**src/rtl/adder_pkg.sv**
```systemverilog
// rtl/adder_pkg.sv - shared constants and FSM state type for the sequential wide adder
package adder_pkg;

  localparam int CHUNK_W = 16;

  typedef enum logic [1:0] {
    IDLE = 2'd0,
    RUN  = 2'd1,
    DONE = 2'd2
  } state_e;

endpackage

```
**src/rtl/rca_16bit.sv**
```systemverilog
// rtl/rca_16bit.sv - purely combinational 16-bit ripple-carry chunk adder
module rca_16bit
  import adder_pkg::*;
(
  input  logic [CHUNK_W-1:0] a,
  input  logic [CHUNK_W-1:0] b,
  input  logic               cin,
  output logic [CHUNK_W-1:0] sum,
  output logic               cout
);

  logic [CHUNK_W:0] carry;

  always_comb begin
    carry    = '0;
    sum      = '0;
    carry[0] = cin;
    for (int i = 0; i < CHUNK_W; i++) begin
      sum[i]     = a[i] ^ b[i] ^ carry[i];
      carry[i+1] = (a[i] & b[i]) | (carry[i] & (a[i] ^ b[i]));
    end
    cout = carry[CHUNK_W];
  end

endmodule

```
**src/rtl/seq_wide_adder.sv**
```systemverilog
// rtl/seq_wide_adder.sv - multi-cycle wide adder, one 16-bit chunk per clock, LSB chunk first
module seq_wide_adder
  import adder_pkg::*;
#(
  parameter  int N_CHUNKS = 4,
  localparam int W        = CHUNK_W * N_CHUNKS
) (
  input  logic         clk,
  input  logic         rst_n,
  input  logic         in_valid,
  output logic         in_ready,
  input  logic [W-1:0] a,
  input  logic [W-1:0] b,
  input  logic         cin,
  output logic         out_valid,
  input  logic         out_ready,
  output logic [W-1:0] sum,
  output logic         cout,
  output logic         ovf
);

  localparam int IDX_W = $clog2(N_CHUNKS);
  localparam logic [IDX_W-1:0] IDX_LAST = IDX_W'(N_CHUNKS - 1);

  state_e           state_q, state_d;
  logic [IDX_W-1:0] idx_q, idx_d;
  logic [W-1:0]     a_q, a_d;
  logic [W-1:0]     b_q, b_d;
  logic [W-1:0]     sum_q, sum_d;
  logic             carry_q, carry_d;
  logic             cout_q, cout_d;
  logic             ovf_q, ovf_d;
  logic             ready_arm_q;

  logic [CHUNK_W-1:0] a_chunk, b_chunk, rca_sum;
  logic               rca_cout;

  assign a_chunk = a_q[idx_q*CHUNK_W +: CHUNK_W];
  assign b_chunk = b_q[idx_q*CHUNK_W +: CHUNK_W];

  rca_16bit u_rca (
    .a    (a_chunk),
    .b    (b_chunk),
    .cin  (carry_q),
    .sum  (rca_sum),
    .cout (rca_cout)
  );

  // ready_arm_q keeps in_ready low until the first edge after reset release
  assign in_ready  = ready_arm_q && (state_q == IDLE);
  assign out_valid = (state_q == DONE);
  assign sum       = sum_q;
  assign cout      = cout_q;
  assign ovf       = ovf_q;

  always_comb begin
    state_d = state_q;
    idx_d   = idx_q;
    a_d     = a_q;
    b_d     = b_q;
    sum_d   = sum_q;
    carry_d = carry_q;
    cout_d  = cout_q;
    ovf_d   = ovf_q;
    unique case (state_q)
      IDLE: begin
        if (in_valid && in_ready) begin
          a_d     = a;
          b_d     = b;
          carry_d = cin;
          idx_d   = '0;
          state_d = RUN;
        end
      end
      RUN: begin
        sum_d[idx_q*CHUNK_W +: CHUNK_W] = rca_sum;
        carry_d = rca_cout;
        if (idx_q == IDX_LAST) begin
          cout_d  = rca_cout;
          ovf_d   = (a_q[W-1] == b_q[W-1]) && (rca_sum[CHUNK_W-1] != a_q[W-1]);
          state_d = DONE;
        end else begin
          idx_d = idx_q + 1'b1;
        end
      end
      DONE: begin
        if (out_ready) begin
          idx_d   = '0;
          state_d = IDLE;
        end
      end
      default: state_d = IDLE;
    endcase
  end

  always_ff @(posedge clk or negedge rst_n) begin
    if (!rst_n) begin
      state_q     <= IDLE;
      idx_q       <= '0;
      a_q         <= '0;
      b_q         <= '0;
      sum_q       <= '0;
      carry_q     <= 1'b0;
      cout_q      <= 1'b0;
      ovf_q       <= 1'b0;
      ready_arm_q <= 1'b0;
    end else begin
      state_q     <= state_d;
      idx_q       <= idx_d;
      a_q         <= a_d;
      b_q         <= b_d;
      sum_q       <= sum_d;
      carry_q     <= carry_d;
      cout_q      <= cout_d;
      ovf_q       <= ovf_d;
      ready_arm_q <= 1'b1;
    end
  end

endmodule

```
**config.mk**
```make
export PLATFORM = asap7
export DESIGN_NAME = seq_wide_adder
export DESIGN_NICKNAME = d
export VERILOG_FILES = /design/src/rtl/adder_pkg.sv /design/src/rtl/rca_16bit.sv /design/src/rtl/seq_wide_adder.sv
export SDC_FILE = /design/constraint.sdc
export NUM_CORES = 1
export LEC_CHECK = 0
export BUFFER_PORTS_ARGS = -buffer_cell BUFx2_ASAP7_75t_R
export CAP_MARGIN = 20
export CORE_MARGIN = 2
export CORE_UTILIZATION = 40
export CORNER = TC
export DETAILED_ROUTE_END_ITERATION = 7
export PLACE_DENSITY = 0.7
export SLEW_MARGIN = 25
export SYNTH_ARGS = -nofsm -noshare
export SYNTH_HDL_FRONTEND = slang
export SYNTH_SLANG_ARGS = --single-unit
```
**constraint.sdc**
```tcl
# times in ps, capacitances in fF
create_clock -name clk -period 1850 [get_ports clk]
set_input_delay 370 -clock clk [delete_from_list [all_inputs] [get_ports clk]]
set_output_delay 370 -clock clk [all_outputs]
set_load 1 [all_outputs]
```
# After elaboration in Yosys (flattened, before gate mapping)
# Index checks and enable logic that the tools add are counted.
word_totals:
  reg_bits: 200
  in_bits: 133
  word_cells: 125
op_classes:
  addsub: 2
  n_eq_ne: 9
  shifts: 4
  muxes: 10
  n_bitwise: 80
  n_reduce_logical: 11
op_table:
  columns: ["operator", "count"]
  rows:
  - ["64-bit by 7-bit variable part select with 16-bit output", 2]
  - ["64-bit bitwise mux", 1]
  - ["16-bit by 34-bit variable shift with 64-bit output, first input constant", 1]
  - ["16-bit by 34-bit variable part select with 64-bit output", 1]
  - ["6-bit negator with 34-bit output", 1]
  - ["1-bit AND", 32]
  - ["1-bit bitwise XOR", 32]
  - ["1-bit OR", 16]
  - ["2-bit one-hot mux with 3 select lines", 2]
  - ["2-bit two-way mux", 5]
  - ["2-bit AND reduction", 3]
  - ["2-bit == test, second input constant", 2]
  - ["2-bit by 1-bit != test with 1-bit output, second input constant", 2]
  - ["2-bit != test, second input constant", 2]
  - ["4-bit AND reduction", 1]
  - ["1-bit logical AND", 3]
  - ["3-bit AND reduction", 1]
  - ["3-bit nonzero test", 1]
  - ["2-bit by 1-bit adder with 2-bit output, second input constant", 1]
  - ["2-bit by 1-bit == test with 1-bit output, second input constant", 1]
  - ["2-bit zero test", 1]
  - ["1-bit one-hot mux with 2 select lines", 1]
  - ["2-bit nonzero test", 1]
  - ["1-bit == test", 1]
  - ["other kinds (2)", 2]

# Longest topological paths before layout
# Gate-level depths: netlist (run 1).
depth:
  word_depth: 35
  depth_mapped: 40

# Cells and area by module
# Synthesis (run 1) repeated with hierarchy kept, for this count alone.
unflattened:
  hier_cells: 1136
  area_unflattened_um2: 154.577
by_module_without_submodules:
  columns: ["module", "n_inst", "cells_each", "area_per_inst_um2"]
  rows:
  - ["seq_wide_adder", 1, 1088, 148.978]
  - ["rca_16bit", 1, 48, 5.599]

# Worst setup path after synthesis (run 1)
# No wires, ideal clock.
synth_path:
  path_kind: "flip-flop to flip-flop"
  from: "reg idx_q[1]"
  to: "reg ovf_q, in the netlist ovf"
  t_arrival_ps: 953.3
  required_ps: 1826.5
  slack_ps: 873.2
  stages_incl_launch_ff: 41
  n_path_buf: 3
  cell_sequence: "DFFASRHQNx1 -> BUFx3 -> BUFx3 -> NAND2x1 -> OA211x2 -> INVx1 -> OA21x2 -> FAx1 -> FAx1 -> INVx1 -> FAx1 -> INVx1 -> FAx1 -> INVx1 -> FAx1 -> INVx1 -> FAx1 -> INVx1 -> (+5 left out) -> INVx1 -> FAx1 -> INVx1 -> FAx1 -> INVx1 -> FAx1 -> INVx1 -> FAx1 -> INVx1 -> FAx1 -> INVx1 -> FAx1 -> INVx1 -> FAx1 -> BUFx2 -> OR3x1 -> OA211x2 -> AOI21x1"
synth_between:
  elab_chain_len: 35
synth_rtl:
  columns: ["element", "line", "source"]
  rows:
  - ["start, declared", "seq_wide_adder.sv:26", "logic [IDX_W-1:0] idx_q, idx_d;"]
  - ["start signal, assigned", "seq_wide_adder.sv:109", "idx_q <= idx_d;"]
  - ["64-bit by 7-bit variable part select with 16-bit output (on tied branches)", "seq_wide_adder.sv:38, seq_wide_adder.sv:39", null]
  - ["1-bit bitwise XOR", "rca_16bit.sv:20", "carry[i+1] = (a[i] & b[i]) | (carry[i] & (a[i] ^ b[i]));"]
  - ["1-bit AND", "rca_16bit.sv:20", null]
  - ["1-bit OR", "rca_16bit.sv:20", null]
  - ["1-bit AND", "rca_16bit.sv:20", null]
  - ["1-bit OR", "rca_16bit.sv:20", null]
  - ["1-bit AND", "rca_16bit.sv:20", null]
  - ["1-bit OR", "rca_16bit.sv:20", null]
  - ["(+19 left out)", null, null]
  - ["1-bit OR", "rca_16bit.sv:20", null]
  - ["1-bit AND", "rca_16bit.sv:20", null]
  - ["1-bit OR", "rca_16bit.sv:20", null]
  - ["1-bit AND", "rca_16bit.sv:20", null]
  - ["1-bit OR", "rca_16bit.sv:20", null]
  - ["1-bit bitwise XOR", "rca_16bit.sv:19", "sum[i] = a[i] ^ b[i] ^ carry[i];"]
  - ["1-bit != test", "seq_wide_adder.sv:80", "ovf_d = (a_q[W-1] == b_q[W-1]) && (rca_sum[CHUNK_W-1] != a_q[W-1]);"]
  - ["1-bit logical AND", "seq_wide_adder.sv:80", null]
  - ["end signal, assigned", "seq_wide_adder.sv:115", "ovf_q <= ovf_d;"]
  - ["end, declared", "seq_wide_adder.sv:32", "logic ovf_q, ovf_d;"]
# Parallel ways exist; a longest one is shown, timed or not.
# A chain may end at the register's enable or synchronous reset.

# Worst setup path in the final report (run 1)
# Same ends and word-level chain as after synthesis.

==> results of run 1 <==
-- metrics by stage --
step	std cells	hold WS [ps]	util [%]
global route	1524	59.9	49.0
finish	1524	58.2	49.0
detailed placement	1492	59.1	47.4
floorplan	1210	56.0	-
CTS	1522	58.6	48.8
global placement	1492	58.4	47.4
-- worst register-to-register path, delay by kind of cell (launching register included) --
kind | cells | stage delay (ps)
AO/OA/AOI/OAI | 4 | 115
adder cells (fa/ha/maj) | 16 | 515
buffers and inverters | 16 | 368
flip-flops | 1 | 101
AND/OR/NAND/NOR | 2 | 70
-- final cells by class --
cell class	count	area share (%)
clock buffers	25	2.61
repair buffers	211	9.51
well taps	138	2.33
inverters	152	3.87
tie cells	201	5.08
clock inverters	5	0.253
multi-input cells	592	32.5
flip-flops and latches	200	43.8
-- path summary, 6_finish.rpt --
check	end	slack [ps]	start	depth (start not counted)
setup reg to reg	ovf	662	idx_q[1]	38
hold / removal	ovf	58	ovf	1
hold reg to reg	ovf	58	ovf	1
setup / recovery	ovf	662	idx_q[1]	38
max in group asynchronous	a_q[32]	1356	rst_n	2
min in group asynchronous	sum[28]	312	rst_n	1
-- layer usage --
metal / global-route usage [%] / share of wire (%) / vias to the layer above
M6: 0 / 0 / 0
M7: 0 / 0 / -
M3: 15.7 / 47 / 719
M2: 18.3 / 36 / 5547
M1: - / - / 3676
M4: 3.89 / 13 / 133
M5: 2.96 / 4.7 / 0
-- kinds of logic after synthesis --
family                     synth area share [%]
AOI/OAI and AO/OA                          19.8
adders and majority gates                  2.25
buffers and inverters                      8.91
DFF                                        52.2
other                                    0.0301
and+or+nand+nor                            16.8
-- sequential cells by signal (all words and copies together) (netlist names) --
name / count
idx_q: 2
b_q: 64
carry_q: 1
sum: 64
ovf: 1
a_q: 64
state_q: 2
cout: 1
ready_arm_q: 1
-- where the power goes --
group          switching (mW)  total (mW)  internal (mW)  leakage [nW]
sequential             0.0372       0.255          0.217          35.3
clock                  0.0455      0.0960         0.0505          7.08
combinational           0.245       0.424          0.179          71.8
-- cell usage in the layout, fill, tap and decap left out --
cell                     synthesis  layout
AO21x1_ASAP7_75t_R             166     166
OAI22x1_ASAP7_75t_R              1       1
TIEHIx1_ASAP7_75t_R              1     201
FAx1_ASAP7_75t_R                16      16
BUFx2_ASAP7_75t_R               30     202
NOR2x1_ASAP7_75t_R              96      96
OA21x2_ASAP7_75t_R              64      64
AND3x1_ASAP7_75t_R               2       2
BUFx24_ASAP7_75t_R               0       2
INVx4_ASAP7_75t_R                0       2
BUFx6f_ASAP7_75t_R              15       1
OR3x1_ASAP7_75t_R                6       6
AOI21x1_ASAP7_75t_R              1       1
AND5x1_ASAP7_75t_R               1       1
OR4x1_ASAP7_75t_R                1       1
OA211x2_ASAP7_75t_R             33      33
AND2x2_ASAP7_75t_R              69      69
BUFx3_ASAP7_75t_R               16       7
INVx3_ASAP7_75t_R                1       3
DFFASRHQNx1_ASAP7_75t_R        200     200
AND4x2_ASAP7_75t_R               3       3
BUFx10_ASAP7_75t_R               0      19
BUFx8_ASAP7_75t_R                0       3
INVx2_ASAP7_75t_R                1       1
NAND2x1_ASAP7_75t_R             97      97
AO32x1_ASAP7_75t_R               1       1
INVx1_ASAP7_75t_R              150     150
BUFx4_ASAP7_75t_R                0       1
AO21x2_ASAP7_75t_R              32      32
INVx6_ASAP7_75t_R                0       1
BUFx5_ASAP7_75t_R                0       1
OAI21x1_ASAP7_75t_R              1       1
AND4x1_ASAP7_75t_R               2       2
==> results.yml, run 1 <==
run_status:
  outcome: "complete, no violations"
floorplan:
  core_um2: 353
  die_area_um2: 531
  row_count: 69
  floorplan.initialDensity_pct: 41.1
  fp.dieW_um: 23.0
  floorplan.die.height_um: 23.0
  design.portCount: 201
route:
  wirelength_m2_um: 1320
  m4_length_um: 467
  drcViolationCount: 0
  antenna_left: 0
  route.vias.total: 10100
  dr.first_iter.drc_count: 312
  drt-vias-per-instance: 6.61
  avgRoutedWirePerCell_um: 2.40
  routed_wl_um: 3660
  wl_m3_um: 1700
  drt_pass1_iterations: 4
grt:
  globalRoute.totalOverflow: 0
  global_route.usage.total_pct: 8.29
  pin_count_of_the_biggest_net_entering_global_routing: 193
  first_global_vias: 8999
  grt_pass1_wl_um: 5430
synth:
  yosys.area.top_type_share_pct: 52.2
  synthDistinctLibCells: 27
  synth.top_cells.by_area: "DFFASRHQNx1_ASAP7_75t_R (52%), AO21x1_ASAP7_75t_R (10%), NAND2x1_ASAP7_75t_R (5.8%)"
  synthDominantAreaCellType: "DFFASRHQNx1_ASAP7_75t_R"
  synth.cells.most_frequent: "DFFASRHQNx1_ASAP7_75t_R (200), AO21x1_ASAP7_75t_R (166), INVx1_ASAP7_75t_R (150), NAND2x1_ASAP7_75t_R (97), NOR2x1_ASAP7_75t_R (96)"
  synth.yosys.warnings: 1
  synth.ff_latch_count: 200
  syn-mean-instance-area_um2: 0.144
  syn-cell-area_um2: 145
  synth_flop_cell: "DFFASRHQNx1_ASAP7_75t_R"
  seq_area_frac_synth_pct: 52.2
  netlist_instances: 1010
  synth.most_common_cell: "DFFASRHQNx1_ASAP7_75t_R"
  ys_async_sr_fraction_pct: 100
final_layout:
  final.fill_count: 1877
  final_area_um2: 173
  area_overhead_vs_synth_pct: 19.3
  area_taken_by_multi_input_logic_gates_um2: 56.3
  drive_gt1_share_pct: 32.0
  ff_latch_area_um2: 75.8
  diodes: 0
  design.final.nets: 1524
placement:
  gp_congestion: 0.559
  dp_hpwl_um: 2800
  setup_slack_at_placement_ps: 652
  standard_cell_area_after_detailed_placement_um2: 167
  place.port_buffers: 200
power_and_ir_drop:
  max-vdd-ir-drop_mv: 2.21
  power_leakage_nw: 114
  fin_total_pwr_mw: 0.775
  pwr_density_cell_nw_per_um2: 4480
sta:
  clock_skew_ps: 8.09
  total_negative_slack_ps: 0
  setup_viol: 0
  hold_violations: 0
  min_period_ps: 1188
  rsz0062_at_grt: "false"
  min_period_over_period_pct: 64.2
  timing.fmax_mhz: 842
  relSlewSlack_pct: 25.1
  post-route-worst-setup-slack_ps: 662
  worstMarginPinSlew_ps: 240
  drv_slew: 0
critical_path:
  critPathLaunchType: "flop"
  criticalPathCategory: "flop to flop"
  critical-path-max-stage-delay_ps: 139
  path_common_cell: "FAx1_ASAP7_75t_R"
  timing.critical_path.to_type: "flop"
  critical-path-slowest-cell: "FAx1_ASAP7_75t_R"
  path_delay_family: "adder cells"
  critical_path_buf_inv_count: 16
  worst-path-max-fanout: 69
  crit_required_ps: 1918
  arrival_ps: 1256
clock_tree:
  max-clock-path-buffers: 2
  clkSlewWorstSetupHoldPaths_ps: 19
  numCtsBuffers: 17
  ctsRootBufferMaster: "BUFx4_ASAP7_75t_R"
  clock_tree.htree_level_count: 4
  clock_latency_ps: 90
  postCtsHoldBufs: 0
  post_cts.repair.setup_buffers: 0
  cts_tree: "done"
  clkSinkCount: 200
  cts_repair_resize_count: 0
job:
  max_cap_viol_count: 0
min_path:
  hold_path.class: "flop to flop"
Power figures use the tool's default switching activity.
==> inputs of run 2 (changes only) <==
Settings changed: PLACE_DENSITY 0.7 to 0.72.
Clock period 1850 ps to 1060 ps, I/O delays scaled along.
==> results.yml, run 2 (synthesized netlist as in run 1, its figures left out) <==
sta:
  relSlewSlack_pct: 29.4
  clock_skew_ps: 6.52
  drv_slew: 0
  timing.fmax_mhz: 1010
  min_period_over_period_pct: 93.2
  rsz0062_at_grt: "false"
  setup_viol: 0
  post-route-worst-setup-slack_ps: 71.6
  hold_violations: 0
  worstMarginPinSlew_ps: 226
  total_negative_slack_ps: 0
  min_period_ps: 988
grt:
  global_route.usage.total_pct: 8.12
  grt_pass1_wl_um: 5340
  pin_count_of_the_biggest_net_entering_global_routing: 193
  first_global_vias: 8916
  globalRoute.totalOverflow: 0
final_layout:
  final.fill_count: 1803
  drive_gt1_share_pct: 33.0
  most_frequent_cells_in_the_layout: "BUFx2_ASAP7_75t_R (203), TIEHIx1_ASAP7_75t_R (201), DFFASRHQNx1_ASAP7_75t_R (200)"
  final_area_um2: 176
  final_core_utilization_pct: 49.7
  diodes: 0
  design.final.nets: 1542
  layout_commonest_cell: "BUFx2_ASAP7_75t_R"
  area_overhead_vs_synth_pct: 21.0
route:
  dr.first_iter.drc_count: 269
  wirelength_m2_um: 1330
  drt-vias-per-instance: 6.50
  route.vias.total: 10000
  routed_wl_um: 3620
  drcViolationCount: 0
  wl_m3_um: 1680
  antenna_left: 0
  drt_pass1_iterations: 4
  avgRoutedWirePerCell_um: 2.34
  m4_length_um: 439
critical_path:
  critical-path-slowest-cell: "DFFASRHQNx1_ASAP7_75t_R"
  critical-path-max-stage-delay_ps: 73
  path_common_cell: "FAx1_ASAP7_75t_R"
  timing.critical_path.to_type: "flop"
  crit_required_ps: 1127
  criticalPathCategory: "flop to flop"
  critPathLaunchType: "flop"
  arrival_ps: 1056
  worst-path-max-fanout: 5
power_and_ir_drop:
  seq_power_share_pct: 31.6
  pwr-share-clk_pct: 12.1
  p_sw_mw: 0.580
  fin_total_pwr_mw: 1.39
  p_int_mw: 0.807
  power.combinational.fraction_pct: 56.2
  max-vdd-ir-drop_mv: 2.87
  swShare_pct: 41.8
  pwr_density_cell_nw_per_um2: 7900
  power_leakage_nw: 117
clock_tree:
  max-clock-path-buffers: 2
  clock_tree.htree_level_count: 4
  clkSinkCount: 200
  clkSlewWorstSetupHoldPaths_ps: 18
  numCtsBuffers: 17
  cts_tree: "done"
  clock_latency_ps: 89
  ctsRootBufferMaster: "BUFx4_ASAP7_75t_R"
placement:
  setup_slack_at_placement_ps: 51.9
  dp_hpwl_um: 2760
  place.port_buffers: 200
  standard_cell_area_after_detailed_placement_um2: 168
  gp_congestion: 0.575
floorplan:
  fp.dieW_um: 23.0
  floorplan.die.height_um: 23.0
  design.portCount: 201
  floorplan.initialDensity_pct: 41.1
  core_um2: 353
  die_area_um2: 531
  row_count: 69
job:
  max_cap_viol_count: 0
min_path:
  hold_path.class: "flop to flop"
run_status:
  outcome: "complete, no violations"
run 2: cell type report:
type	count	area (µm²)	share of cell area, %
clock inverters	8	0.948	0.540
repair buffers	229	18.8	10.7
multi-input cells	592	56.3	32.1
inverters	152	6.69	3.81
tie cells	201	8.79	5.01
well taps	138	4.02	2.29
flip-flops and latches	200	75.8	43.2
clock buffers	23	4.27	2.43
run 2: power by group through the flow:
stage          combinational, mW  sequential, mW  clock, mW
2_1_floorplan              0.610           0.434          0
3_3_place_gp               0.757           0.447          0
3_5_place_dp               0.772           0.448          0
4_1_cts                    0.775           0.442      0.170
5_1_grt                    0.822           0.444      0.176
6_report                   0.780           0.439      0.169
run 2: what timing repair did:
action	4_1_cts	5_1_grt
hold buffers	0	0
resized for setup	0	0
setup endpoints to repair	0	1
setup buffers	0	7
run 2: critical path: cells and delay by family (launching register included):
| kind | cells | cell delay, ps |
|---|---|---|
| AOI/OAI and AO/OA | 4 | 110 |
| adders and majority gates | 16 | 438 |
| DFF | 1 | 73 |
| and+or+nand+nor | 2 | 43 |
| buffers and inverters | 16 | 301 |
run 2: layer usage:
layer	share of wire (%)	up-vias	GRT usage [%]
M2	37	5526	18.4
M7	0	-	0
M5	4.5	0	2.54
M6	0	0	0
M1	-	3713	-
M4	12	123	3.59
M3	46	666	15.4
run 2: per-stage QoR:
stage	hold WS, ps	instances
after floorplan	56.0	1210
after global placement	58.8	1499
after detailed placement	60.0	1501
after CTS	59.4	1532
after global routing	62.0	1543
final	60.5	1543
run 2: final timing paths:
path / from / to / slack [ps] / cells past startpoint
max: idx_q[1] / ovf / 72 / 38
max reg2reg: idx_q[1] / ovf / 72 / 38
min: ovf / ovf / 61 / 1
min in group asynchronous: rst_n / a_q[21] / 126 / 1
max in group asynchronous: rst_n / sum[43] / 767 / 3
min reg2reg: ovf / ovf / 61 / 1
==> inputs of run 3 (changes only) <==
Settings changed: BUFFER_PORTS_ARGS -buffer_cell BUFx2_ASAP7_75t_R to -buffer_cell BUFx4_ASAP7_75t_R, PLACE_DENSITY 0.72 to 0.7.
Clock period 1060 ps to 915 ps, I/O delays scaled along.
==> results.yml, run 3 (synthesized netlist as in run 1, its figures left out) <==
run_status:
  outcome: "finished, violations left"
  violated_checks: "setup timing"
grt:
  grt_most_used_layer: "M2"
  globalRoute.totalOverflow: 0
  global_route.usage.total_pct: 8.13
  grt_pass1_wl_um: 5340
  pin_count_of_the_biggest_net_entering_global_routing: 143
  m4_usage_pct: 4.60
  grtUsagem2_pct: 17.1
  grt_use_m3_pct: 15.4
  first_global_vias: 9082
critical_path:
  critical-path-max-stage-delay_ps: 65
  critical-path-slowest-cell: "DFFASRHQNx1_ASAP7_75t_R"
  timing.critical_path.to_type: "flop"
  arrival_ps: 1001
  path_common_cell: "FAx1_ASAP7_75t_R"
  critPathLaunchType: "flop"
  criticalPathCategory: "flop to flop"
  crit_required_ps: 982
  worst-path-max-fanout: 9
floorplan:
  core_um2: 353
  fp.dieW_um: 23.0
  die_area_um2: 531
  floorplan.die.height_um: 23.0
  floorplan.initialDensity_pct: 41.1
  design.portCount: 201
  row_count: 69
clock_tree:
  max-clock-path-buffers: 2
  clkSlewWorstSetupHoldPaths_ps: 19
  cts_tree: "done"
  clock_tree.htree_level_count: 4
  ctsRootBufferMaster: "BUFx4_ASAP7_75t_R"
  numCtsBuffers: 17
  postCtsHoldBufs: 0
  clock_latency_ps: 89
  clkSinkCount: 200
final_layout:
  layout_commonest_cell: "TIEHIx1_ASAP7_75t_R"
  area_overhead_vs_synth_pct: 24.8
  drive_gt1_share_pct: 33.1
  most_frequent_cells_in_the_layout: "TIEHIx1_ASAP7_75t_R (201), DFFASRHQNx1_ASAP7_75t_R (200), BUFx4_ASAP7_75t_R (200)"
  diodes: 0
  final_cells: 1544
  final.fill_count: 1844
  design.final.nets: 1544
power_and_ir_drop:
  fin_total_pwr_mw: 1.64
  pwr_density_cell_nw_per_um2: 9070
  max-vdd-ir-drop_mv: 5.77
  power_leakage_nw: 127
min_path:
  hold_path.class: "flop to flop"
route:
  antenna_left: 0
  dr.first_iter.drc_count: 297
  avgRoutedWirePerCell_um: 2.32
  drt_pass1_iterations: 4
  drt-vias-per-instance: 6.49
  routed_wl_um: 3580
  drcViolationCount: 0
  route.vias.total: 10000
sta:
  hold_violations: 0
  worstMarginPinSlew_ps: 229
  min_period_ps: 934
  clock_skew_ps: 6.51
  relSlewSlack_pct: 28.4
  setup_viol: 5
  post-route-worst-setup-slack_ps: -18.8
  drv_slew: 0
  timing.fmax_mhz: 1070
  min_period_over_period_pct: 102
  rsz0062_at_grt: "true"
placement:
  placed_cells: 1509
  place.port_buffers: 200
  dp_hpwl_um: 2800
  gp_congestion: 0.568
  setup_slack_at_placement_ps: -19.3
job:
  max_cap_viol_count: 0
[run 3: worst paths after layout]
kind | start | to | slack [ps] | cells past startpoint
max reg2reg | idx_q[1] | ovf | -19 | 38
max | idx_q[1] | ovf | -19 | 38
min | ovf | ovf | 61 | 1
min reg2reg | ovf | ovf | 61 | 1
max in group asynchronous | rst_n | b_q[57] | 644 | 3
min in group asynchronous | rst_n | sum[27] | 91 | 1
[run 3: per-stage QoR]
step	instance area, µm²	setup TNS [ps]	hold WS [ps]	util, %
floorplan	154	-11.8	56.0	-
global placement	175	-3.66	58.5	49.5
detailed placement	175	-48.5	59.6	49.5
CTS	180	-77.9	59.1	50.9
global route	181	-321	62.5	51.3
finish	181	-54.6	61.0	51.3
[run 3: cell type report]
cell class / instances / area [µm²] / share of cell area, %
repair buffers: 231 / 24.6 / 13.6
tie cells: 201 / 8.79 / 4.85
multi-input cells: 592 / 56.3 / 31.1
well taps: 138 / 4.02 / 2.22
clock buffers: 20 / 3.82 / 2.11
clock inverters: 10 / 1.06 / 0.588
inverters: 152 / 6.72 / 3.71
flip-flops and latches: 200 / 75.8 / 41.9
[run 3: timing repair]
action	CTS	global route
pin swaps	0	0
setup buffers	1	0
setup endpoints to repair	5	5
gates resized for setup	0	2
[run 3: layer usage]
metal,wire [µm],vias up
M7,0,-
M6,0,0
M5,194,0
M4,506,110
M3,1650,668
M2,1230,5531
M1,-,3718
[run 3: power breakdown]
part / internal (mW) / switching (mW)
Combinational: 0.440 / 0.509
Sequential: 0.439 / 0.0682
Clock: 0.0909 / 0.0952
Total: 0.971 / 0.672
[run 3: critical path, delay by kind of cell (launching register included)]
family                   cells  cell delay (ps)
adder cells (fa/ha/maj)     16              414
buffers and inverters       16              278
AO/OA/AOI/OAI                4              110
flip-flops                   1               65
AND/OR/NAND/NOR              2               43
